This run uses the IHP SG13G2 PDK with a modified .lib file. The gates' delay, capacitance and power values were changed, so the results differ from those of the original IHP SG13G2. The other PDK files (.lef, .gds, wire RC) are unchanged.

File: src/rtl/hdmi_tx_init_seq.sv
// hdmi_tx_init_seq: power-up sequencer for the SiI9022A HDMI transmitter.
// Owns an open-drain I2C master that writes a fixed six-entry register
// table (TPI mode, power, input/output format, TMDS enable), retrying each
// entry up to MAX_TRIES times on NACK.
// Optional build macro HDMI_INIT_ID_CHECK_EN: after entry 0, read register
// 0x1B and abort with err_code=2 unless it returns 0xB0. In that build the
// read transfer is reported as entry_idx 6.
module hdmi_tx_init_seq #(
    parameter int         CLK_FREQ_HZ = 100_000_000,
    parameter int         I2C_FREQ_HZ = 100_000,
    parameter logic [6:0] DEV_ADDR    = 7'h39,
    parameter int         MAX_TRIES   = 3
) (
    input  logic       clk,
    input  logic       rst_n,
    input  logic       start,
    output logic       busy,
    output logic       done,
    output logic       err,
    output logic [1:0] err_code,
    output logic [2:0] entry_idx,
    output logic       scl_t,
    output logic       sda_t,
    input  logic       sda_i
);

    localparam int DIV = CLK_FREQ_HZ / (4 * I2C_FREQ_HZ);
    localparam int CW  = (DIV > 1) ? $clog2(DIV) : 1;
    localparam int TW  = $clog2(MAX_TRIES + 1);
`ifdef HDMI_INIT_ID_CHECK_EN
    localparam logic [2:0] RD_ENT = 3'd6;
`endif

    typedef enum logic [3:0] {
        S_IDLE, S_START, S_TXBIT, S_RXACK, S_RSTART,
        S_RXBIT, S_MACK, S_STOP, S_GAP, S_FIN
    } state_t;

    state_t          state_q, state_d;
    logic [CW-1:0]   cnt_q, cnt_d;
    logic [1:0]      qtr_q, qtr_d;
    logic [2:0]      bit_q, bit_d;
    logic [1:0]      byte_q, byte_d;
    logic [7:0]      tx_q, tx_d;
    logic [2:0]      entry_q, entry_d;
    logic [TW-1:0]   tries_q, tries_d;
    logic            fail_q, fail_d;
    logic            ack_q, ack_d;
    logic            busy_q, busy_d;
    logic            done_q, done_d;
    logic            err_q, err_d;
    logic [1:0]      code_q, code_d;
    logic            scl_q, scl_d;
    logic            sda_q, sda_d;
    logic            sda_s1_q, sda_s2_q;
`ifdef HDMI_INIT_ID_CHECK_EN
    logic [7:0]      rx_q, rx_d;
`endif

    logic tick;
    assign tick = (cnt_q == CW'(DIV - 1));

    // Byte idx of the transfer for table entry ent; entry 6 is the ID read
    // (addr+W, 0x1B, addr+R).
    function automatic logic [7:0] byte_val(input logic [2:0] ent, input logic [1:0] idx);
        logic [15:0] rd;
        logic [7:0]  b;
        case (ent)
            3'd0:    rd = 16'hC700;
            3'd1:    rd = 16'h1E00;
            3'd2:    rd = 16'h0870;
            3'd3:    rd = 16'h0902;
            3'd4:    rd = 16'h0A00;
            3'd5:    rd = 16'h1A01;
            default: rd = 16'h1B00;
        endcase
        case (idx)
            2'd0:    b = {DEV_ADDR, 1'b0};
            2'd1:    b = rd[15:8];
            2'd2:    b = (ent == 3'd6) ? {DEV_ADDR, 1'b1} : rd[7:0];
            default: b = 8'h00;
        endcase
        return b;
    endfunction

    // Next entry in walk order; the ID read slots in after entry 0.
    function automatic logic [2:0] next_entry(input logic [2:0] ent);
`ifdef HDMI_INIT_ID_CHECK_EN
        if (ent == 3'd0)   return RD_ENT;
        if (ent == RD_ENT) return 3'd1;
`endif
        return ent + 3'd1;
    endfunction

    // Sequencer: every state is a whole number of 4-quarter units; decisions
    // are taken at the end of quarter 3, the bus is sampled at end of quarter 2.
    always_comb begin
        state_d = state_q;
        cnt_d   = cnt_q;
        qtr_d   = qtr_q;
        bit_d   = bit_q;
        byte_d  = byte_q;
        tx_d    = tx_q;
        entry_d = entry_q;
        tries_d = tries_q;
        fail_d  = fail_q;
        ack_d   = ack_q;
        busy_d  = busy_q;
        done_d  = done_q;
        err_d   = err_q;
        code_d  = code_q;
`ifdef HDMI_INIT_ID_CHECK_EN
        rx_d    = rx_q;
`endif
        if (state_q == S_IDLE || state_q == S_FIN) begin
            state_d = S_IDLE;
            cnt_d   = '0;
            qtr_d   = 2'd0;
            if (start) begin
                state_d = S_START;
                busy_d  = 1'b1;
                done_d  = 1'b0;
                err_d   = 1'b0;
                code_d  = 2'd0;
                entry_d = 3'd0;
                tries_d = '0;
                fail_d  = 1'b0;
                byte_d  = 2'd0;
            end
        end else begin
            cnt_d = tick ? '0 : cnt_q + 1'b1;
            if (tick) qtr_d = qtr_q + 2'd1;
            if (tick && qtr_q == 2'd2) begin
                if (state_q == S_RXACK) ack_d = ~sda_s2_q;
`ifdef HDMI_INIT_ID_CHECK_EN
                if (state_q == S_RXBIT) rx_d = {rx_q[6:0], sda_s2_q};
`endif
            end
            if (tick && qtr_q == 2'd3) begin
                case (state_q)
                    S_START: begin
                        state_d = S_TXBIT;
                        bit_d   = 3'd0;
                        tx_d    = byte_val(entry_q, byte_q);
                    end
                    S_TXBIT: begin
                        if (bit_q == 3'd7) state_d = S_RXACK;
                        else begin
                            bit_d = bit_q + 3'd1;
                            tx_d  = {tx_q[6:0], 1'b0};
                        end
                    end
                    S_RXACK: begin
                        if (!ack_q) begin
                            fail_d  = 1'b1;
                            state_d = S_STOP;
                        end
`ifdef HDMI_INIT_ID_CHECK_EN
                        else if (entry_q == RD_ENT && byte_q == 2'd1) begin
                            state_d = S_RSTART;
                            byte_d  = 2'd2;
                        end else if (entry_q == RD_ENT && byte_q == 2'd2) begin
                            state_d = S_RXBIT;
                            bit_d   = 3'd0;
                        end
`endif
                        else if (byte_q == 2'd2) state_d = S_STOP;
                        else begin
                            byte_d  = byte_q + 2'd1;
                            state_d = S_TXBIT;
                            bit_d   = 3'd0;
                            tx_d    = byte_val(entry_q, byte_q + 2'd1);
                        end
                    end
`ifdef HDMI_INIT_ID_CHECK_EN
                    S_RSTART: begin
                        state_d = S_TXBIT;
                        bit_d   = 3'd0;
                        tx_d    = byte_val(entry_q, 2'd2);
                    end
                    S_RXBIT: begin
                        if (bit_q == 3'd7) state_d = S_MACK;
                        else bit_d = bit_q + 3'd1;
                    end
                    S_MACK: state_d = S_STOP;
`endif
                    S_STOP: begin
                        if (fail_q && tries_q == TW'(MAX_TRIES - 1)) begin
                            state_d = S_FIN;
                            busy_d  = 1'b0;
                            done_d  = 1'b1;
                            err_d   = 1'b1;
                            code_d  = 2'd1;
                        end else state_d = S_GAP;
                    end
                    S_GAP: begin
                        byte_d = 2'd0;
                        if (fail_q) begin
                            tries_d = tries_q + 1'b1;
                            fail_d  = 1'b0;
                            state_d = S_START;
                        end
`ifdef HDMI_INIT_ID_CHECK_EN
                        else if (entry_q == RD_ENT && rx_q != 8'hB0) begin
                            state_d = S_FIN;
                            busy_d  = 1'b0;
                            done_d  = 1'b1;
                            err_d   = 1'b1;
                            code_d  = 2'd2;
                        end
`endif
                        else if (entry_q == 3'd5) begin
                            state_d = S_FIN;
                            busy_d  = 1'b0;
                            done_d  = 1'b1;
                        end else begin
                            tries_d = '0;
                            entry_d = next_entry(entry_q);
                            state_d = S_START;
                        end
                    end
                    default: state_d = S_IDLE;
                endcase
            end
        end
    end

    // Line levels for the upcoming cycle, decoded from next state so SCL and
    // SDA are registered together.
    always_comb begin
        scl_d = 1'b1;
        sda_d = 1'b1;
        case (state_d)
            S_START:                  sda_d = (qtr_d < 2'd2);
            S_TXBIT: begin
                scl_d = qtr_d[1];
                sda_d = tx_d[7];
            end
            S_RXACK, S_RXBIT, S_MACK: scl_d = qtr_d[1];
            S_RSTART: begin
                scl_d = (qtr_d != 2'd0);
                sda_d = (qtr_d < 2'd2);
            end
            S_STOP: begin
                scl_d = qtr_d[1];
                sda_d = (qtr_d == 2'd3);
            end
            default: ;
        endcase
    end

    // State registers; reset releases both lines at once.
    always_ff @(posedge clk or negedge rst_n) begin
        if (!rst_n) begin
            state_q  <= S_IDLE;
            cnt_q    <= '0;
            qtr_q    <= 2'd0;
            bit_q    <= 3'd0;
            byte_q   <= 2'd0;
            tx_q     <= 8'hFF;
            entry_q  <= 3'd0;
            tries_q  <= '0;
            fail_q   <= 1'b0;
            ack_q    <= 1'b0;
            busy_q   <= 1'b0;
            done_q   <= 1'b0;
            err_q    <= 1'b0;
            code_q   <= 2'd0;
            scl_q    <= 1'b1;
            sda_q    <= 1'b1;
`ifdef HDMI_INIT_ID_CHECK_EN
            rx_q     <= 8'h00;
`endif
        end else begin
            state_q  <= state_d;
            cnt_q    <= cnt_d;
            qtr_q    <= qtr_d;
            bit_q    <= bit_d;
            byte_q   <= byte_d;
            tx_q     <= tx_d;
            entry_q  <= entry_d;
            tries_q  <= tries_d;
            fail_q   <= fail_d;
            ack_q    <= ack_d;
            busy_q   <= busy_d;
            done_q   <= done_d;
            err_q    <= err_d;
            code_q   <= code_d;
            scl_q    <= scl_d;
            sda_q    <= sda_d;
`ifdef HDMI_INIT_ID_CHECK_EN
            rx_q     <= rx_d;
`endif
        end
    end

    // Two-flop synchroniser for the SDA pad.
    always_ff @(posedge clk or negedge rst_n) begin
        if (!rst_n) begin
            sda_s1_q <= 1'b1;
            sda_s2_q <= 1'b1;
        end else begin
            sda_s1_q <= sda_i;
            sda_s2_q <= sda_s1_q;
        end
    end

    assign busy      = busy_q;
    assign done      = done_q;
    assign err       = err_q;
    assign err_code  = code_q;
    assign entry_idx = entry_q;
    assign scl_t     = scl_q;
    assign sda_t     = sda_q;

endmodule

File: config.mk
export PLATFORM = ihp-sg13g2
export DESIGN_NAME = hdmi_tx_init_seq
export DESIGN_NICKNAME = d
export VERILOG_FILES = /design/src/rtl/hdmi_tx_init_seq.sv
export SDC_FILE = /design/constraint.sdc
export NUM_CORES = 1
export LEC_CHECK = 0
export BUFFER_PORTS_ARGS = -buffer_cell sg13g2_buf_2
export CORE_MARGIN = 20
export CORE_UTILIZATION = 25
export DETAILED_ROUTE_END_ITERATION = 10
export LIB_FILES = /design/modified/sg13g2_stdcell_typ_1p20V_25C.lib
export PLACE_DENSITY = 0.46
export SLEW_MARGIN = 10
export SYNTH_ARGS = -nofsm -noshare
export SYNTH_HDL_FRONTEND = slang
export SYNTH_SLANG_ARGS = --single-unit
File: constraint.sdc
create_clock -name clk -period 2.75 [get_ports clk]
set_input_delay 0.55 -clock clk [delete_from_list [all_inputs] [get_ports clk]]
set_output_delay 0.55 -clock clk [all_outputs]
set_load 0.02 [all_outputs]
File: ihp-sg13g2_excerpts/config.mk
# Some lines of ihp-sg13g2/config.mk
# A value set with ?= is a default, which the design's own settings replace.
export DONT_USE_CELLS += \
sg13g2_lgcp_1 \
sg13g2_sighold \
sg13g2_slgcp_1 \
sg13g2_dfrbp_2
export IO_PLACER_V ?= Metal2
export IO_PLACER_H ?= Metal3
export CORE_MARGIN ?= 17.5
export PLACE_DENSITY ?= 0.65
export MIN_ROUTING_LAYER    ?= Metal2
export MAX_ROUTING_LAYER    ?= Metal5
File: ihp-sg13g2_excerpts/tech.lef
# Some lines of ihp-sg13g2/lef/sg13g2_tech.lef
LAYER Metal2
  TYPE ROUTING ;
  DIRECTION VERTICAL ;
  PITCH 0.48 ;
  WIDTH 0.20 ;
END Metal2
LAYER Metal3
  TYPE ROUTING ;
  DIRECTION HORIZONTAL ;
  PITCH 0.42 ;
  WIDTH 0.20 ;
END Metal3
LAYER Metal4
  TYPE ROUTING ;
  DIRECTION VERTICAL ;
  PITCH 0.48 ;
  WIDTH 0.20 ;
END Metal4
LAYER Metal5
  TYPE ROUTING ;
  DIRECTION HORIZONTAL ;
  PITCH 0.42 ;
  WIDTH 0.20 ;
END Metal5
# Some lines of ihp-sg13g2/lef/sg13g2_stdcell.lef
SITE CoreSite
  CLASS CORE ;
  SIZE 0.48 BY 3.78 ;
END CoreSite
File: ihp-sg13g2_excerpts/setRC.tcl
# Some lines of ihp-sg13g2/setRC.tcl
# kohm/um and pF/um, for estimates until the routed wires are extracted.
set_layer_rc -layer Metal2 -resistance 2.53519E-03 -capacitance 1.69121E-04
set_layer_rc -layer Metal3 -resistance 1.54329E-03 -capacitance 1.82832E-04
set_layer_rc -layer Metal4 -resistance 6.31424E-04 -capacitance 1.66454E-04
set_layer_rc -layer Metal5 -resistance 6.84051E-04 -capacitance 8.57431E-05
set_wire_rc -signal -resistance 2.07259E-03 -capacitance 1.73072E-04
set_wire_rc -clock -resistance 2.48603E-03 -capacitance 1.44812E-04
File: ihp-sg13g2_excerpts/modified/cells.lib
/* modified .lib: these are not the original PDK's values */
/* An excerpt, not the whole library; the values are the modified ones that the flow read. It holds,
   for a selection of cell families, the type with the most total area after synthesis of run 1.
   Some cells of the worst setup path after synthesis of run 1 are included. Some of that path's
   arcs have their delay table, with only the index points near the path's slews and loads. Of an
   arc's conditions, only those that set its delay on the path are kept. Further tables are
   examples, with their first few index points only. Everything else is left out. */
/* /design/modified/sg13g2_stdcell_typ_1p20V_25C.lib (modified) */
library (sg13g2_stdcell_typ_1p20V_25C) {
  delay_model : table_lookup;
  capacitive_load_unit (1,pf);
  leakage_power_unit : "1pW";
  time_unit : "1ns";
  voltage_unit : "1V";
  input_threshold_pct_fall : 50;
  input_threshold_pct_rise : 50;
  nom_voltage : 1.2;
  output_threshold_pct_fall : 50;
  output_threshold_pct_rise : 50;
  slew_lower_threshold_pct_fall : 20;
  slew_lower_threshold_pct_rise : 20;
  slew_upper_threshold_pct_fall : 80;
  slew_upper_threshold_pct_rise : 80;
  power_lut_template (POWER_7x7ds1) {
    variable_1 : input_transition_time;
    variable_2 : total_output_net_capacitance;
  }
  lu_table_template (TIMING_DELAY_7x7ds1) {
    variable_1 : input_net_transition;
    variable_2 : total_output_net_capacitance;
  }
  power_lut_template (passive_POWER_7x1ds1) {
    variable_1 : input_transition_time;
  }
  cell (sg13g2_a21oi_1) {
    area : 9.072;
    cell_leakage_power : 132.793;
    pin (Y) {
      direction : "output";
      function : "!((A1*A2)+B1)";
      max_capacitance : 0.3;
      timing () {
        related_pin : "B1";
        timing_sense : negative_unate;
        timing_type : combinational;
        when : "(A1 * !A2)";
        cell_rise (TIMING_DELAY_7x7ds1) {
          index_1 ("0.0186, 0.0966");
          index_2 ("0.001, 0.0234");
          values ( \
            "0.0411542, 0.16543", \
            "0.066471, 0.198201" \
          );
        }
      }
    }
    pin (A1) {
      direction : "input";
      capacitance : 0.00235086;
    }
    pin (A2) {
      direction : "input";
      capacitance : 0.0023786;
    }
    pin (B1) {
      direction : "input";
      capacitance : 0.00224507;
    }
  }
  cell (sg13g2_and2_1) {
    area : 9.072;
    cell_leakage_power : 147.243;
    pin (X) {
      direction : "output";
      function : "(A*B)";
      max_capacitance : 0.3;
    }
    pin (A) {
      direction : "input";
      capacitance : 0.00172894;
    }
    pin (B) {
      direction : "input";
      capacitance : 0.00172456;
    }
  }
  cell (sg13g2_and4_1) {
    area : 14.5152;
    pin (X) {
      direction : "output";
      function : "(A*B*C*D)";
      max_capacitance : 0.3;
      timing () {
        related_pin : "C";
        timing_sense : positive_unate;
        timing_type : combinational;
        cell_rise (TIMING_DELAY_7x7ds1) {
          index_1 ("0.0186, 0.0966, 0.174");
          index_2 ("0.001, 0.0234");
          values ( \
            "0.146531, 0.236403", \
            "0.177104, 0.267288", \
            "0.200406, 0.29183" \
          );
        }
      }
    }
    pin (A) {
      direction : "input";
      capacitance : 0.00161144;
    }
    pin (B) {
      direction : "input";
      capacitance : 0.00169714;
    }
    pin (C) {
      direction : "input";
      capacitance : 0.00169401;
    }
    pin (D) {
      direction : "input";
      capacitance : 0.00169942;
    }
  }
  cell (sg13g2_buf_1) {
    area : 7.2576;
    cell_leakage_power : 172.095;
    pin (X) {
      direction : "output";
      function : "A";
      max_capacitance : 0.3;
    }
    pin (A) {
      direction : "input";
      capacitance : 0.00228602;
    }
  }
  cell (sg13g2_buf_4) {
    area : 14.5152;
    pin (X) {
      direction : "output";
      function : "A";
      max_capacitance : 1.2;
      timing () {
        related_pin : "A";
        timing_sense : positive_unate;
        timing_type : combinational;
        cell_fall (TIMING_DELAY_7x7ds1) {
          index_1 ("0.0186, 0.0966, 0.174, 0.3294");
          index_2 ("0.001, 0.0936");
          values ( \
            "0.0580735, 0.117781", \
            "0.0928559, 0.153501", \
            "0.115808, 0.178394", \
            "0.148469, 0.215559" \
          );
        }
      }
    }
    pin (A) {
      direction : "input";
      capacitance : 0.00373917;
    }
  }
  cell (sg13g2_dfrbpq_1) {
    area : 48.9888;
    cell_leakage_power : 1138.45;
    pin (Q) {
      direction : "output";
      function : "IQ";
      max_capacitance : 0.3;
      timing () {
        related_pin : "CLK";
        timing_sense : non_unate;
        timing_type : rising_edge;
        cell_rise (TIMING_DELAY_7x7ds1) {
          index_1 ("0.0186, 0.0966");
          index_2 ("0.001, 0.0234, 0.039");
          values ( \
            "0.186011, 0.263652, 0.315198", \
            "0.230721, 0.309045, 0.360729" \
          );
        }
      }
    }
    pin (CLK) {
      direction : "input";
      capacitance : 0.00232653;
      internal_power () {
        rise_power (passive_POWER_7x1ds1) {
          index_1 ("0.0186, 0.0966, 0.174");
          values ( \
            "0.0111573, 0.0107671, 0.0107938" \
          );
        }
      }
    }
    pin (D) {
      direction : "input";
      capacitance : 0.00119248;
    }
    pin (RESET_B) {
      direction : "input";
      capacitance : 0.00427279;
    }
    ff (IQ,IQN) {
      clear : "RESET_B'";
      clocked_on : "CLK";
      next_state : "D";
    }
  }
  cell (sg13g2_inv_1) {
    area : 5.4432;
    cell_leakage_power : 131.047;
    pin (Y) {
      direction : "output";
      function : "!(A)";
      max_capacitance : 0.3;
      timing () {
        related_pin : "A";
        timing_sense : negative_unate;
        timing_type : combinational;
        cell_rise (TIMING_DELAY_7x7ds1) {
          index_1 ("0.0186, 0.0966, 0.174");
          index_2 ("0.001, 0.0234");
          values ( \
            "0.0154235, 0.0636727", \
            "0.0298751, 0.0955342", \
            "0.0370945, 0.120773" \
          );
        }
      }
    }
    pin (A) {
      direction : "input";
      capacitance : 0.00266673;
    }
  }
  cell (sg13g2_mux2_1) {
    area : 18.144;
    cell_leakage_power : 399.069;
    pin (X) {
      direction : "output";
      function : "(!S*A0)+(S*A1)";
      max_capacitance : 0.3;
      timing () {
        related_pin : "A0";
        timing_sense : positive_unate;
        timing_type : combinational;
        cell_rise (TIMING_DELAY_7x7ds1) {
          index_1 ("0.0186, 0.0966");
          index_2 ("0.001, 0.0234, 0.039");
          values ( \
            "0.0653205, 0.123709, 0.160411", \
            "0.0946831, 0.153347, 0.190128" \
          );
        }
      }
    }
    pin (A0) {
      direction : "input";
      capacitance : 0.00280836;
    }
    pin (A1) {
      direction : "input";
      capacitance : 0.00291346;
    }
    pin (S) {
      direction : "input";
      capacitance : 0.00510081;
    }
  }
  cell (sg13g2_nand2_1) {
    area : 7.2576;
    cell_leakage_power : 126.743;
    pin (Y) {
      direction : "output";
      function : "!(A*B)";
      max_capacitance : 0.3;
    }
    pin (A) {
      direction : "input";
      capacitance : 0.00256848;
    }
    pin (B) {
      direction : "input";
      capacitance : 0.00265053;
    }
  }
  cell (sg13g2_nand4_1) {
    area : 10.8864;
    pin (Y) {
      direction : "output";
      function : "!(A*B*C*D)";
      max_capacitance : 0.3;
      timing () {
        related_pin : "A";
        timing_sense : negative_unate;
        timing_type : combinational;
        cell_fall (TIMING_DELAY_7x7ds1) {
          index_1 ("0.0186, 0.0966");
          index_2 ("0.001, 0.0234");
          values ( \
            "0.0691421, 0.285814", \
            "0.100773, 0.326096" \
          );
        }
      }
    }
    pin (A) {
      direction : "input";
      capacitance : 0.00255522;
    }
    pin (B) {
      direction : "input";
      capacitance : 0.0026792;
    }
    pin (C) {
      direction : "input";
      capacitance : 0.00269587;
    }
    pin (D) {
      direction : "input";
      capacitance : 0.00266941;
    }
  }
  cell (sg13g2_nor2_1) {
    area : 7.2576;
    cell_leakage_power : 169.164;
    pin (Y) {
      direction : "output";
      function : "!(A+B)";
      max_capacitance : 0.3;
      timing () {
        related_pin : "A";
        timing_sense : negative_unate;
        timing_type : combinational;
        cell_rise (TIMING_DELAY_7x7ds1) {
          index_1 ("0.0186, 0.0966");
          index_2 ("0.001, 0.0234");
          values ( \
            "0.0293635, 0.121042", \
            "0.0459274, 0.142828" \
          );
        }
      }
      internal_power () {
        related_pin : "B";
        rise_power (POWER_7x7ds1) {
          index_1 ("0.0186, 0.0966");
          index_2 ("0.001, 0.0234, 0.039");
          values ( \
            "0.00212556, 0.00252312, 0.00252551", \
            "0.00204618, 0.0022821, 0.0023159" \
          );
        }
      }
    }
    pin (A) {
      direction : "input";
      capacitance : 0.00234132;
    }
    pin (B) {
      direction : "input";
      capacitance : 0.00224768;
    }
  }
  cell (sg13g2_o21ai_1) {
    area : 9.072;
    cell_leakage_power : 198.825;
    pin (Y) {
      direction : "output";
      function : "!((A1+A2)*B1)";
      max_capacitance : 0.3;
      timing () {
        related_pin : "A1";
        timing_sense : negative_unate;
        timing_type : combinational;
        cell_rise (TIMING_DELAY_7x7ds1) {
          index_1 ("0.0186, 0.0966");
          index_2 ("0.001, 0.0234, 0.039");
          values ( \
            "0.0581521, 0.194555, 0.287956", \
            "0.082953, 0.222748, 0.316395" \
          );
        }
      }
      internal_power () {
        related_pin : "B1";
        rise_power (POWER_7x7ds1) {
          index_1 ("0.0186, 0.0966");
          index_2 ("0.001, 0.0234, 0.039");
          values ( \
            "0.00119104, 0.00155222, 0.00154686", \
            "0.00108318, 0.00138622, 0.00141363" \
          );
        }
      }
    }
    pin (A1) {
      direction : "input";
      capacitance : 0.00229265;
    }
    pin (A2) {
      direction : "input";
      capacitance : 0.00227161;
    }
    pin (B1) {
      direction : "input";
      capacitance : 0.00218255;
    }
  }
  cell (sg13g2_or2_1) {
    area : 9.072;
    cell_leakage_power : 127.533;
    pin (X) {
      direction : "output";
      function : "(A+B)";
      max_capacitance : 0.3;
    }
    pin (A) {
      direction : "input";
      capacitance : 0.00234531;
    }
    pin (B) {
      direction : "input";
      capacitance : 0.00218226;
    }
  }
  cell (sg13g2_or4_1) {
    area : 14.5152;
    pin (X) {
      direction : "output";
      function : "(A+B+C+D)";
      max_capacitance : 0.3;
      timing () {
        related_pin : "A";
        timing_sense : positive_unate;
        timing_type : combinational;
        cell_fall (TIMING_DELAY_7x7ds1) {
          index_1 ("0.0186, 0.0966");
          index_2 ("0.001, 0.0234, 0.039");
          values ( \
            "0.160239, 0.235031, 0.270345", \
            "0.182759, 0.257532, 0.293465" \
          );
        }
      }
    }
    pin (A) {
      direction : "input";
      capacitance : 0.00245846;
    }
    pin (B) {
      direction : "input";
      capacitance : 0.00237229;
    }
    pin (C) {
      direction : "input";
      capacitance : 0.00234117;
    }
    pin (D) {
      direction : "input";
      capacitance : 0.00226318;
    }
  }
  cell (sg13g2_tielo) {
    area : 7.2576;
    cell_leakage_power : 83.3011;
    pin (L_LO) {
      direction : "output";
      function : "0";
    }
  }
  cell (sg13g2_xnor2_1) {
    area : 14.5152;
    cell_leakage_power : 366.162;
    pin (Y) {
      direction : "output";
      function : "!(A^B)";
      max_capacitance : 0.3;
      timing () {
        related_pin : "A";
        timing_sense : non_unate;
        timing_type : combinational;
        cell_rise (TIMING_DELAY_7x7ds1) {
          index_1 ("0.0186, 0.0966");
          index_2 ("0.001, 0.0234");
          values ( \
            "0.0505884, 0.173366", \
            "0.0762022, 0.203282" \
          );
        }
      }
    }
    pin (A) {
      direction : "input";
      capacitance : 0.00410391;
    }
    pin (B) {
      direction : "input";
      capacitance : 0.00371447;
    }
  }
}
(results with the modified .lib)
# Word level (Yosys, flattened, before mapping)
# Index checks and enable logic that the tools add are counted.
[totals]
regBits = 43
input_bits = 4
out_inout_bits = 10
[op_classes]
n_addsub = 6
magnitude_cmp = 1
eq_ne = 42
mux = 72
n_bitwise = 2
reduce_logical = 26
[op_table]
columns = ["cell", "count"]
rows = [
  ["$pmux 16 s6", 1],
  ["$pmux 8 s3", 3],
  ["$mux 8", 8],
  ["$mux 3", 11],
  ["$mux 2", 16],
  ["$ne 3x3->1 const B", 7],
  ["$eq 4x3->1 const B", 5],
  ["$mux 1", 20],
  ["$mux 4", 5],
  ["$pmux 4 s5", 1],
  ["$eq 4x2->1 const B", 4],
  ["$eq 2x2->1 const B", 6],
  ["$eq 3x3->1 const B", 4],
  ["$reduce_and 4->1", 3],
  ["$reduce_and 6->1", 2],
  ["$ne 2x2->1 const B", 5],
  ["$reduce_and 5->1", 2],
  ["$reduce_bool 2->1", 5],
  ["$pmux 3 s3", 1],
  ["$reduce_bool 3->1", 3],
  ["$add 8x1->8 const B", 1],
  ["$eq 4x1->1 const B", 2],
  ["$eq 4x4->1 const B", 2],
  ["$eq 8x8->1 const B", 1],
  ["19 further kinds", 31],
]

# Depth between registers and ports, before layout
# Gate-level depths: netlist of run 1.
[depth]
ltp_word = 10
ltp_mapped = 9

# Worst setup path before layout of run 1
# OpenSTA, ideal clock, no wires.
[synth_timing]
kind = "reg2reg"
from = "register cnt_q[3]"
to = "register sda_q, in the netlist sda_t"
setup_ps = 146
t_arrival_ps = 1076
required_time_ps = 2604
setup_slack_ps = 1528
path_stages_with_launch = 9
path_buffers = 2
synth_period_minus_slack_ps = 1222
cell_sequence = "dfrbpq_1 and4_1 nand4_1 buf_4 or4_1 buf_4 a22oi_1 a221oi_1 a21oi_1"
[synth_between]
elab_chain_cells = 7
elab_cells_between_ends = 16
classes_between = "1 x order compare; 6 x eq/ne; 7 x mux; 2 x reduce/logical"
[synth_rtl]
columns = ["item", "line", "source"]
rows = [
  ["from (decl)", "40", "logic [CW-1:0] cnt_q, cnt_d;"],
  ["from (signal assigned)", "276", "cnt_q <= cnt_d;"],
  ["$eq 8x8->1 (*)", "61", "assign tick = (cnt_q == CW'(DIV - 1));"],
  ["$logic_and 1x1->1", "139", "if (tick && qtr_q == 2'd3) begin"],
  ["$mux 4", "139", ""],
  ["$mux 4", "115", "if (state_q == S_IDLE || state_q == S_FIN) begin"],
  ["$eq 4x3->1 or $eq 4x1->1 (tied branches)", "233", "case (state_d)"],
  ["$reduce_or 2->1 (no source line)", "n/a", ""],
  ["$pmux 1 s3 (*)", "233", ""],
  ["to (signal assigned)", "270", "sda_q <= 1'b1;"],
  ["to (signal assigned)", "290", "sda_q <= sda_d;"],
  ["to (decl)", "54", "logic sda_q, sda_d;"],
]
# Mark *: on every way between the ends. The rest lies on a longest branch, timed or not.
# A chain may end at the register's enable or synchronous reset.

# Worst setup path after layout of run 1
[layout_timing]
from = "register cnt_q[3]"
to = "register tx_q[5]"
[layout_between]
elab_chain_cells = 3
[layout_rtl]
columns = ["item", "line", "source"]
rows = [
  ["$eq 8x8->1", "61", ""],
  ["$logic_and 1x1->1", "139", ""],
  ["$reduce_and 6->1 (no source line)", "n/a", ""],
  ["to (signal assigned)", "280", "tx_q <= tx_d;"],
  ["to (decl)", "44", "logic [7:0] tx_q, tx_d;"],
]
# No other way between the ends.

# Use of the excerpt's cells after synthesis of run 1
[synth_cells_by_type]
columns = ["cell", "count", "area_um2"]
rows = [
  ["dfrbpq_1", 41, 2008.5],
  ["o21ai_1", 29, 263.1],
  ["nor2_1", 36, 261.3],
  ["nand2_1", 34, 246.8],
  ["a21oi_1", 16, 145.2],
  ["inv_1", 24, 130.6],
  ["and2_1", 11, 99.8],
  ["mux2_1", 5, 90.7],
  ["buf_1", 12, 87.1],
  ["xnor2_1", 6, 87.1],
  ["nand4_1", 7, 76.2],
  ["or2_1", 4, 36.3],
  ["and4_1", 2, 29.0],
  ["buf_4", 2, 29.0],
  ["or4_1", 2, 29.0],
  ["tielo", 1, 7.3],
  ["other types (12)", 71, 754.6],
  ["all cells", 303, 4381.6],
]

# Cell delays on the worst setup path before layout of run 1
# OpenSTA, ideal clock, no wires.
[synth_launch]
kind = "reg2reg"
launch_clk_at_ns = 0.0000
[synth_path_arcs]
columns = ["cell", "pins", "edge_in_out", "input_slew_ns", "fanout", "load_cap_pF", "cell_delay_ns", "t_out_ns"]
rows = [
  ["dfrbpq_1", "CLK->Q", "rise->rise", 0.0000, 6, 0.0166, 0.2294, 0.2294],
  ["and4_1", "C->X", "rise->rise", 0.0917, 2, 0.0042, 0.1880, 0.4174],
  ["nand4_1", "A->Y", "rise->fall", 0.0473, 1, 0.0036, 0.1061, 0.5234],
  ["buf_4", "A->X", "fall->fall", 0.0988, 8, 0.0191, 0.1054, 0.6288],
  ["or4_1", "A->X", "fall->fall", 0.0299, 1, 0.0036, 0.1721, 0.8009],
  ["buf_4", "A->X", "fall->fall", 0.0378, 8, 0.0198, 0.0788, 0.8798],
  ["a22oi_1", "A2->Y", "fall->rise", 0.0285, 2, 0.0035, 0.0740, 0.9538],
  ["a221oi_1", "B1->Y", "rise->fall", 0.0660, 1, 0.0022, 0.0653, 1.0192],
  ["a21oi_1", "B1->Y", "fall->rise", 0.0641, 1, 0.0012, 0.0570, 1.0762],
]
[synth_path_end]
t_arrival_ns = 1.0762
required_time_ns = 2.6038
setup_slack_ns = 1.5277

(results with the modified .lib)
==> results.txt, run 1 <==
The run finished with clean final reports. The number of flip-flops and latches in the synthesized netlist is 41. The count of boundary I/O pins is 14.

The first-pass iteration count of the detailed router is 4. The final number of hold-violating endpoints is 0. Between clock sinks in the finished design, the worst skew comes to roughly 6 ps.

The via count came out at 2121. The number of sinks on the clock net is 41. The clock network fraction of total power is 24.8%.

The initial antenna violation count is 0. The first-iteration detailed-routing DRC count came out at 84. The number of nets with antenna violations after routing came out at 0. The global-route wire length before repair is 13100 microns.

The total global routing track utilization is 3.94%. The aggregate routed wire length came out at 7970 microns. The switching power came out at 144 uW. For the finished layout, the period the worst path requires is 1440 ps.

The number of global-route vias before repair is 2193. The standard-cell row count came out at 34. The worst setup path is captured at a register. The data arrival time of the critical path came out at roughly 1500 ps.

The global placer's final weighted congestion came out at 0.470. The number of CTS-inserted buffers is 9. The total nets after synthesis came out at 307.

The floorplan step defined a core boundary enclosing 17000 sq um. The number of fill cells is 1197. The number of warnings issued by yosys is 1. The effective utilization at floorplan came out at 25.8%.

The part of the cycle the worst path needs came out at between 50% and 60%. Internal power comes to between 900 and 1000 uW. The post-synthesis average cell area is 14.5 sq um.

The worst reg2reg path depth is 8. For this run, the leading register cell type out of synthesis is dfrbpq_1. The inserted tap cell count came out at 0. The clock passes through at most 2 buffers. Setup repair after global routing left no endpoint under its margin. Along the worst hold path, the cell count comes to 0. The mapped netlist covers 4380 sq um. In this run, the combinational gates consume 1.0% of the power. The count of final setup violators is 0.

The type of element launching the critical path is a register. The layout-stage area growth over the synthesis result came out at 7.33%. The die width came out at 172 microns.

Timing would allow up to 0.695 GHz. The synthesized netlist cell count came out at 303. Clock latency on the worst-skew pair, taken at its later pin, is 210 ps. The half-perimeter wire length of the detailed placement result came out at 6200 microns. The leakage power of the design came out at 1.13 uW. The setup path with the least slack is of type register to register.

STA puts the critical path data required time at 2830 ps. The hold-fix buffer count after cts is 0. The average routed wire per standard cell is 23.6 microns. The TritonCTS clock tree is done. The library cells used most frequently in the layout, excluding fill and tap cells, are 41 x dfrbpq_1, 36 x nor2_1, 34 x nand2_1. After detailed routing, the number of remaining DRC violations is 0. The number of setup buffers added after CTS came out at 0. The antenna diode instance count came out at 0. IR analysis of the VDD net gives a maximum drop of ~2.1 mV.

The total power density per cell area came out at 227 nW/um^2. The slew at the pin closest to its max-slew limit came out at 271 ps. At the end of the flow, the number of nets in the layout was 337.

The number of max-fanout violations in the final report came to 0. The die footprint is 29700 sq um. The total grt overflow is 0. Across the run, the number of max-cap violations was 0. The worst max-slew margin expressed relative to the limit is between 80% and 90%.

The setup TNS came out at 0 ps. The clock-pin slew of the registers on the worst-case setup and hold paths came out at around 40 ps. The part of the total power dissipated in sequential elements is 74.2%.

The net switching fraction of the power is 13.5%. The number of max-slew violations in the final report was 0. CTS placed an instance of buf_4 at the clock tree root. The post-synthesis sequential area ratio is 45.8%.

Final hold analysis gives a worst-case slack of around 230 ps. Of the cells placed in the final design, the portion with a size suffix greater than 1 is 6.21%. The maximum number of pins on one net before global-route repair came out at 9. The path class of the tightest hold or removal check is register to register. Leaving out fill and tap cells, the most frequent cell in the layout is dfrbpq_1. The maximum level of the CTS H-tree came out at 3. The number of I/O port buffers came out at 12. The die height is 172 microns. The vias per cell came out at 6.28. The largest fanout on the critical path came out at 8. The count of cells resized by post-cts repair came out at 0.

Counting distinct cell types in the post-synthesis netlist gives 28.
-- registers in the layout, indices dropped and copies added (netlist names) --
signal,cells
cnt_q,8
tx_q,8
state_q,4
bit_q,3
entry_idx,3
byte_q,2
qtr_q,2
tries_q,2
ack_q,1
busy,1
done,1
err_code,1
fail_q,1
scl_t,1
sda_s1_q,1
sda_s2_q,1
sda_t,1
-- worst max-delay path, stage by stage (launching register included) --
cell and delay, ps:
dfrbpq_1 270, and4_1 210, nand4_1 100, buf_1 150
or4_1 220, buf_1 120, buf_1 130, nand2_1 70
o21ai_1 40
-- cell families (layout without fill, tap and decap cells) --
family	count (synthesis)	in the layout	synth area share (%)
flops	41	41	45.8
other cells	1	1	0.166
xor+xnor	10	10	3.31
simple gates	146	146	29.0
mux	5	5	2.07
buf+inv	41	76	6.25
compound gates	59	59	13.4
-- per-stage QoR --
stage	instances	utilization [%]	power (uW)	setup WS, ps	cell area (sq um)
6_report	338	27.7	1070	1310	4700
5_1_grt	338	27.7	1100	1180	4700
4_1_cts	338	27.7	1080	1310	4700
3_5_place_dp	322	26.7	813	1320	4520
3_3_place_gp	322	26.7	813	1320	4520
2_1_floorplan	303	-	803	1530	4380
-- layer usage --
layer	global-route usage, %	wire length (microns)	vias up
Metal2	9.06	4100	977
Metal1	-	-	1124
Metal4	0	61	0
Metal5	0	0	-
Metal3	6.91	3810	20
-- Yosys cell counts (all sizes together) (3+ instances only) --
master,count,share of area [%]
dfrbpq,41,46
nor2,36,6.0
nand2,34,5.6
o21ai,29,6.0
inv,24,3.0
buf,17,3.3
a21oi,16,3.3
nand3,13,2.7
and2,11,2.3
nand2b,10,2.1
nor3,10,2.1
nand4,7,1.7
nor4,7,1.7
xnor2,6,2.0
a221oi,5,1.7
a22oi,5,1.2
mux2,5,2.1
nand3b,5,1.4
a21o,4,1.2
or2,4,0.83
xor2,4,1.3
nor2b,3,0.62
-- final timing paths --
check / slack (ps) / start / to
worst max-delay path: 1310 / cnt_q[3] / tx_q[5]
worst min-delay path: 230 / sda_s1_q / sda_s2_q
worst max register to register: 1310 / cnt_q[3] / tx_q[5]
worst min register to register: 230 / sda_s1_q / sda_s2_q
max in group asynchronous: 1640 / rst_n / bit_q[2]
min in group asynchronous: 550 / rst_n / done
-- layout make-up --
cell class	count	area (sq um)	area share (%)
Clock buffer	16	181	3.86
Sequential cell	41	2010	42.7
Timing Repair Buffer	36	283	6.02
Inverter	24	131	2.78
Multi-Input combinational cell	220	2090	44.5
Tie cell	1	7.26	0.154
-- power by group through the flow --
stage	logic [uW]	registers, uW	clock network (uW)
final	10.8	793	265
after detailed placement	11.1	802	0
after CTS	11.2	792	277
after global placement	10.9	802	0
after floorplan	1.03	802	0
after global routing	12.4	792	301
No activity file was read; power rests on OpenSTA's default activity.
==> run 2: changes to the inputs <==
==> constraint.sdc (replaced) <==
create_clock -name clk -period 1.36 [get_ports clk]
set_input_delay 0.272 -clock clk [delete_from_list [all_inputs] [get_ports clk]]
set_output_delay 0.272 -clock clk [all_outputs]
set_load 0.02 [all_outputs]
(results with the modified .lib)
==> run 2 against run 1 <==
Effect of this change: critical path depth shrank 1; largest cell class unchanged; die area is the same; final area grew 4.1%.
==> results.txt, run 2 (synthesized netlist as in run 1, its figures left out) <==
The clock-pin slew of the registers on the worst-case setup and hold paths is 40 ps (about the same). The number of I/O port buffers was 12 (unchanged). The TritonCTS clock tree is done. The die footprint is 29700 sq um (unchanged).

The layout-stage area growth over the synthesis result is 11.7%. The number of max-fanout violations in the final report is 0 (unchanged). Setup repair after global routing left no endpoint under its margin. The kind of critical path is register to register. The via count came to 2154 (+1.6%). The library cells used most frequently in the layout, excluding fill and tap cells, are 46 x buf_1, 40 x dfrbpq_1, 35 x nor2_1. The residual DRC count came out at 0 (unchanged). The data required time of the critical path is 1420 ps (-1410 ps). The count of final setup violators is 0 (unchanged). The number of sinks on the clock net is 41 (unchanged). The maximum clock frequency came to 0.815 GHz (+17%). The standard-cell row count came out at 34 (unchanged). The count of boundary I/O pins came out at 14 (unchanged). The path class of the tightest hold or removal check is input pin to register.

The minimum clock period after layout is 1230 ps (-211 ps). The number of CTS-inserted buffers came out at 9 (unchanged). The number of fill cells came out at 1183 (-1.2%).

The die width came out at 172 microns (unchanged). The slowest stage of the critical path is the dfrbpq_1 cell. The setup TNS came out at 0 ps (unchanged). The vias per cell came to 6.02 (-4.1%). The first-pass iteration count of the detailed router came out at 4 (unchanged). Walking the worst path, the cells encountered are and4_1 -> nand4_1 -> buf_2 -> or4_1 -> buf_1 -> or2_1 -> o21ai_1.

The share of post-route cells with drive strength above 1 is 8.66% (+2.4 points). The flow ran to the end, and the final reports show no timing, DRC or antenna violations. The number of cells on the critical path is 7 (-1).

The core area came out at 17000 sq um (unchanged). The worst max-slew margin expressed relative to the limit came out at 91.1% (+1.9 points). The clock tree root buffer cell is buf_4. The number of nets with antenna violations after routing was 0 (unchanged). The number of max-slew violations in the final report came out at 0 (unchanged).

The longest individual stage delay on the worst path came out at 230 ps (-40 ps). The half-perimeter wire length of the detailed placement result came out at 6460 microns (+4.3%). The worst reg2reg path depth is 7 (-1). The first-iteration detailed-routing DRC count was 83 (-1.2%). The slew at the pin closest to its max-slew limit came to 222 ps (-48.6 ps).

The leakage power of the design came out at 1.12 uW (-0.74%). The total global routing track utilization came to 3.96% (+0.020 points). The maximum root-to-sink buffer count came out at 2 (unchanged). The effective utilization at floorplan came to 25.8% (unchanged). The inserted tap cell count is 0 (unchanged).

The number of global-route vias before repair is 2215 (+1.0%). The clock insertion delay at the later pin of the skew report is 210 ps (about the same). The data arrival time of the critical path is 1290 ps (-220 ps).

The die height came to 172 microns (unchanged). The initial antenna violation count came out at 0 (unchanged). The final number of hold-violating endpoints is 0 (unchanged).

The aggregate routed wire length is 8220 microns (+3.1%). The average routed wire per standard cell came out at 23.0 microns (-2.7%). The number of max-cap violations is 0 (unchanged).

The worst vdd rail ir drop came to 3.90 mV (+82%). The overall power is 2160 uW (+100%). The global-route wire length before repair is 13000 microns (-0.17%).

The maximum number of pins on one net before global-route repair came out at 9 (unchanged). The total grt overflow is 0 (unchanged). The largest fanout on the critical path came to 5 (-3).

The endpoint type of the worst setup path is a register. The total power density per cell area is 442 nW/um^2 (+94%). The setup clock skew after layout is 7.40 ps (+1.27 ps). The worst setup path is launched from a register. Grouping stages by cell kind, the critical path spends the most delay in simple AND/OR/NAND/NOR gates. The largest registers in the layout are cnt_q: 8 flops, tx_q: 8 flops, state_q: 4 flops.

The global placer's final weighted congestion is 0.471 (about the same). The hold-critical path depth was 2 (+2). The maximum level of the CTS H-tree is 3 (unchanged). The antenna diode instance count came out at 0 (unchanged).

The library cell used most frequently in the layout, excluding fill and tap cells, is buf_1. The count of buffering cells on the critical path with inverters included came out at 2 (-1). The count of nets after finishing is 357 (+5.9%). The part of the cycle the worst path needs is 90.3% (+38 points).
-- run 2: layout make-up --
type                    count  area, sq um  area share (%)
repair buffers             56          452            9.23
tie cells                   1         7.26           0.148
multi-input cells         220         2110            43.2
inverters                  24          131            2.67
flip-flops and latches     41         2010            41.1
clock buffers              16          181            3.71
-- run 2: worst paths after layout --
check | startpoint | endpoint | slack [ps]
max | cnt_q[6] | bit_q[1] | 130
min | sda_i | sda_s1_q | 160
max reg2reg | cnt_q[6] | bit_q[1] | 130
min reg2reg | sda_s1_q | sda_s2_q | 230
max in group asynchronous | rst_n | state_q[3] | 750
min in group asynchronous | rst_n | qtr_q[0] | 320
-- run 2: worst register-to-register path, stage delays in order (launching register included) --
cell and delay, ps:
dfrbpq_1 230, and4_1 180, nand4_1 110, buf_2 110, or4_1 190, buf_1 90, or2_1 100, o21ai_1 70
-- run 2: power by group --
group,internal [uW],switching (uW),total (uW)
logic,5.27,17.4,22.7
registers,1600,0.295,1600
clock network,258,276,535
total,1870,294,2160
-- run 2: what timing repair did --
item | 4_1_cts | 5_1_grt
gates resized for setup | 0 | 5
hold buffers | 0 | 0
setup buffers | 0 | 3
endpoints found under the setup margin | 0 | 12
-- run 2: metrics by stage --
stage	worst slack [ps]	util (%)	area [sq um]	instances	hold WS [ps]
4_1_cts	25.8	28.5	4830	355	148
3_5_place_dp	47.2	27.4	4650	339	220
2_1_floorplan	138	-	4380	303	219
3_3_place_gp	73.6	27.4	4650	339	220
5_1_grt	15.7	28.8	4890	358	136
6_report	132	28.8	4890	358	161
-- run 2: layer usage --
layer	share of wire, %	up-vias	wire, microns	track usage, %
Metal1	-	1164	-	-
Metal2	52	965	4310	9.67
Metal3	46	25	3750	6.52
Metal4	1.8	0	149	0
Metal5	0	-	0	0
==> run 3: changes to the inputs <==
--- a/config.mk
+++ b/config.mk
@@ -6,8 +6,10 @@
 export NUM_CORES = 1
 export LEC_CHECK = 0
 export BUFFER_PORTS_ARGS = -buffer_cell sg13g2_buf_2
+export CORE_ASPECT_RATIO = 0.8
 export CORE_MARGIN = 20
 export CORE_UTILIZATION = 25
+export CTS_BUF_LIST = sg13g2_buf_4
 export DETAILED_ROUTE_END_ITERATION = 10
 export LIB_FILES = /design/modified/sg13g2_stdcell_typ_1p20V_25C.lib
 export PLACE_DENSITY = 0.46
==> constraint.sdc (replaced) <==
create_clock -name clk -period 1.3 [get_ports clk]
set_input_delay 0.26 -clock clk [delete_from_list [all_inputs] [get_ports clk]]
set_output_delay 0.26 -clock clk [all_outputs]
set_load 0.02 [all_outputs]
(results with the modified .lib)
==> run 3 against run 2 <==
Effect of this change: cell count rose by 5.9%; total power rose by 3.2%; largest power group unchanged; critical endpoint is now sda_t; sequential cell count did not move; setup slack got worse by 100 ps.
==> results.txt, run 3 (synthesized netlist as in run 1, its figures left out) <==
STA classifies the critical path startpoint as a register. The first-iteration detailed-routing DRC count came to 63 (-24%). The end point of the worst hold path is sda_s1_q. The inserted tap cell count was 0 (unchanged).

The largest fanout on the critical path came out at 6 (+1). The leakage power of the design is 1.09 uW (-3.2%). The maximum root-to-sink buffer count was 2 (unchanged).

The clock-pin slew of the registers on the worst-case setup and hold paths is 40 ps (about the same). The via count came to 2235 (+3.8%). The number of max-fanout violations in the final report came to 0 (unchanged). The register area came out at 2010 sq um (+0.18%). The combined area of the multi-input logic cells is 2130 sq um (+0.86%). The fraction of the core area covered by cells at the end of the flow is 30.2% (+1.4 points).

The maximum clock frequency came out at 0.788 GHz (-3.2%). The clock insertion delay at the later pin of the skew report came out at 220 ps (about the same). The area growth from synthesis to layout is 15.7%.

The count of nets after finishing came out at 378 (+5.9%). The global placer's final weighted congestion was 0.487 (+3.5%). The worst max-slew margin expressed relative to the limit was 91.6% (+0.47 points).

The half-perimeter wire length of the detailed placement result came to 6440 microns (-0.39%). The maximum number of pins on one net before global-route repair is 9 (unchanged). The count of final setup violators is 0 (unchanged). The most common cell after layout, fill and taps aside is buf_1. The data arrival time of the critical path was 1330 ps (+40 ps). The part of the cycle the worst path needs is 97.6% (+7.3 points). The cell internal power dissipation came out at 1910 uW (+2.4%). The standard-cell row count came to 30 (-12%). The switching power came out at 317 uW (+8.0%). The number of I/O port buffers is 12 (unchanged). The setup slack of the most critical reg-to-reg path came out at 30 ps (-100 ps).

The antenna diode instance count came to 0 (unchanged). The die height came out at 158 microns (-8.1%). Setup repair after global routing could not meet its margin everywhere.

The number of max-slew violations in the final report is 0 (unchanged). The residual DRC count is 0 (unchanged). The final number of hold-violating endpoints is 0 (unchanged).

The longest individual stage delay on the worst path came out at 240 ps (about the same). The net switching fraction of the power is 14.2% (+0.64 points). The part of the total power dissipated in sequential elements is 75.2% (+1.0 points). The first-pass iteration count of the detailed router came out at 4 (unchanged).

The total global routing track utilization is 3.96% (+0.0048 points). The number of sinks on the clock net is 41 (unchanged). The average routed wire per standard cell came out at 22.5 microns (-1.9%). The largest registers in the layout are cnt_q: 8 flops, tx_q: 8 flops, state_q: 4 flops. The worst reg2reg path depth is 7 (unchanged).

The worst setup path is captured at a register. The slew at the pin closest to its max-slew limit is 210 ps (-11.8 ps). The setup clock skew after layout is 14.4 ps (+6.98 ps). The reg-to-reg critical path endpoint is sda_t. The die footprint is 29800 sq um (+0.22%).

The number of max-cap violations came out at 0 (unchanged). The data required time of the critical path came out at 1360 ps (-60 ps). The vias per cell came out at 5.90 (-2.0%). The setup path with the least slack is of type register to register.

The total power density per cell area is 440 nW/um^2 (-0.36%). The die width came out at 188 microns (+9.1%). The number of global-route vias before repair is 2350 (+6.1%). The effective utilization at floorplan came to 26.1% (+0.31 points). The number of CTS-inserted buffers was 9 (unchanged). The number of nets with antenna violations after routing came out at 0 (unchanged). In the layout the commonest cells are 52 x buf_1, 38 x dfrbpq_1, 35 x nor2_1. The count of boundary I/O pins is 14 (unchanged).

The minimum clock period after layout is 1270 ps (+40.6 ps). The flow ran to the end, and the final reports show no timing, DRC or antenna violations. The clock network fraction of total power came out at 23.8% (-1.0 points). The slowest stage of the critical path belongs to the cell and4_2. The maximum level of the CTS H-tree is 3 (unchanged).

The combinational share of power came out at 1.1% (about the same). The hold-critical path depth was 2 (unchanged). The setup TNS came out at 0 ps (unchanged). The min-delay analysis places its worst path in the category input pin to register. The critical path goes through and4_1 -> and4_2 -> nand3_1 -> and2_1 -> buf_1 -> a22oi_1 -> a21oi_2. The worst vdd rail ir drop was 4.36 mV (+12%). The count of buffering cells on the critical path with inverters included came out at 1 (-1). The total grt overflow came out at 0 (unchanged). Broken down by cell family, the worst path's largest delay share belongs to simple AND/OR/NAND/NOR gates. The worst hold path begins at sda_i. The number of fill cells is 1167 (-1.4%). TritonCTS built the clock tree. The aggregate routed wire length came to 8530 microns (+3.8%). In this run the critical register-to-register path is launched from cnt_q[4]. The initial antenna violation count came out at 0 (unchanged). The share of post-route cells with drive strength above 1 came out at 11.9% (+3.2 points). The global-route wire length before repair came out at 13700 microns (+5.1%). The core area came to 16800 sq um (-1.2%).

The root buffer cell chosen for the clock tree is buf_4.
run 3: area by class of cell:
cell class | instances | area share, %
multi-input combinational | 220 | 42.0
sequential | 41 | 39.7
timing repair buffer | 77 | 12.1
inverter | 24 | 2.61
clock buffer | 9 | 2.58
clock inverter | 7 | 0.752
tie | 1 | 0.143
run 3: power groups by stage:
stage / sequential, uW / clock [uW] / combinational, uW
2_1_floorplan: 1700 / 0 / 2.13
3_3_place_gp: 1700 / 0 / 24.5
3_5_place_dp: 1700 / 0 / 24.3
4_1_cts: 1680 / 560 / 24.6
5_1_grt: 1670 / 605 / 26.9
6_report: 1680 / 530 / 23.4
run 3: how the worst max path moves through the flow:
stage | from | slack, ps | to | depth (start not counted)
after CTS | cnt_q[6] | 20 | sda_t | 6
after global routing | cnt_q[4] | -50 | sda_t | 7
after detailed placement | state_q[0] | 7 | sda_t | 9
after global placement | cnt_q[6] | 20 | sda_t | 7
after floorplan | cnt_q[3] | 80 | sda_t | 8
final | cnt_q[4] | 30 | sda_t | 7
run 3: stage by stage:
step                      total power, uW  area, sq um  hold WS (ps)  cells  setup slack [ps]
after CTS                            2260         4940           129    371              15.8
after global placement               1720         4760           222    353              21.9
after global routing                 2310         5070           118    379             -50.1
final                                2230         5070           150    379              31.7
after floorplan                      1700         4380           219    303              77.7
after detailed placement             1720         4760           221    353              7.29
run 3: per-layer routing:
metal / part of all wire, % / wire length (microns) / global-route usage, %
Metal5: 0 / 0 / 0
Metal4: 0.68 / 58 / 0
Metal3: 53 / 4510 / 7.90
Metal2: 46 / 3960 / 7.88
run 3: worst register-to-register path, delay by kind of cell, from the launching register on:
| family | cells | stage delay, ps |
|---|---|---|
| AOI/OAI and AO/OA | 2 | 170 |
| buffers and inverters | 1 | 70 |
| and+or+nand+nor | 4 | 670 |
| DFF | 1 | 220 |
run 3: what timing repair did:
| item | in CTS | in global routing |
|---|---|---|
| hold endpoints to repair | 0 | 0 |
| gates resized for setup | 1 | 16 |
| endpoints found under the setup margin | 2 | 16 |
| hold buffers | 0 | 0 |
| setup buffers | 2 | 9 |
| pin swaps | 0 | 7 |
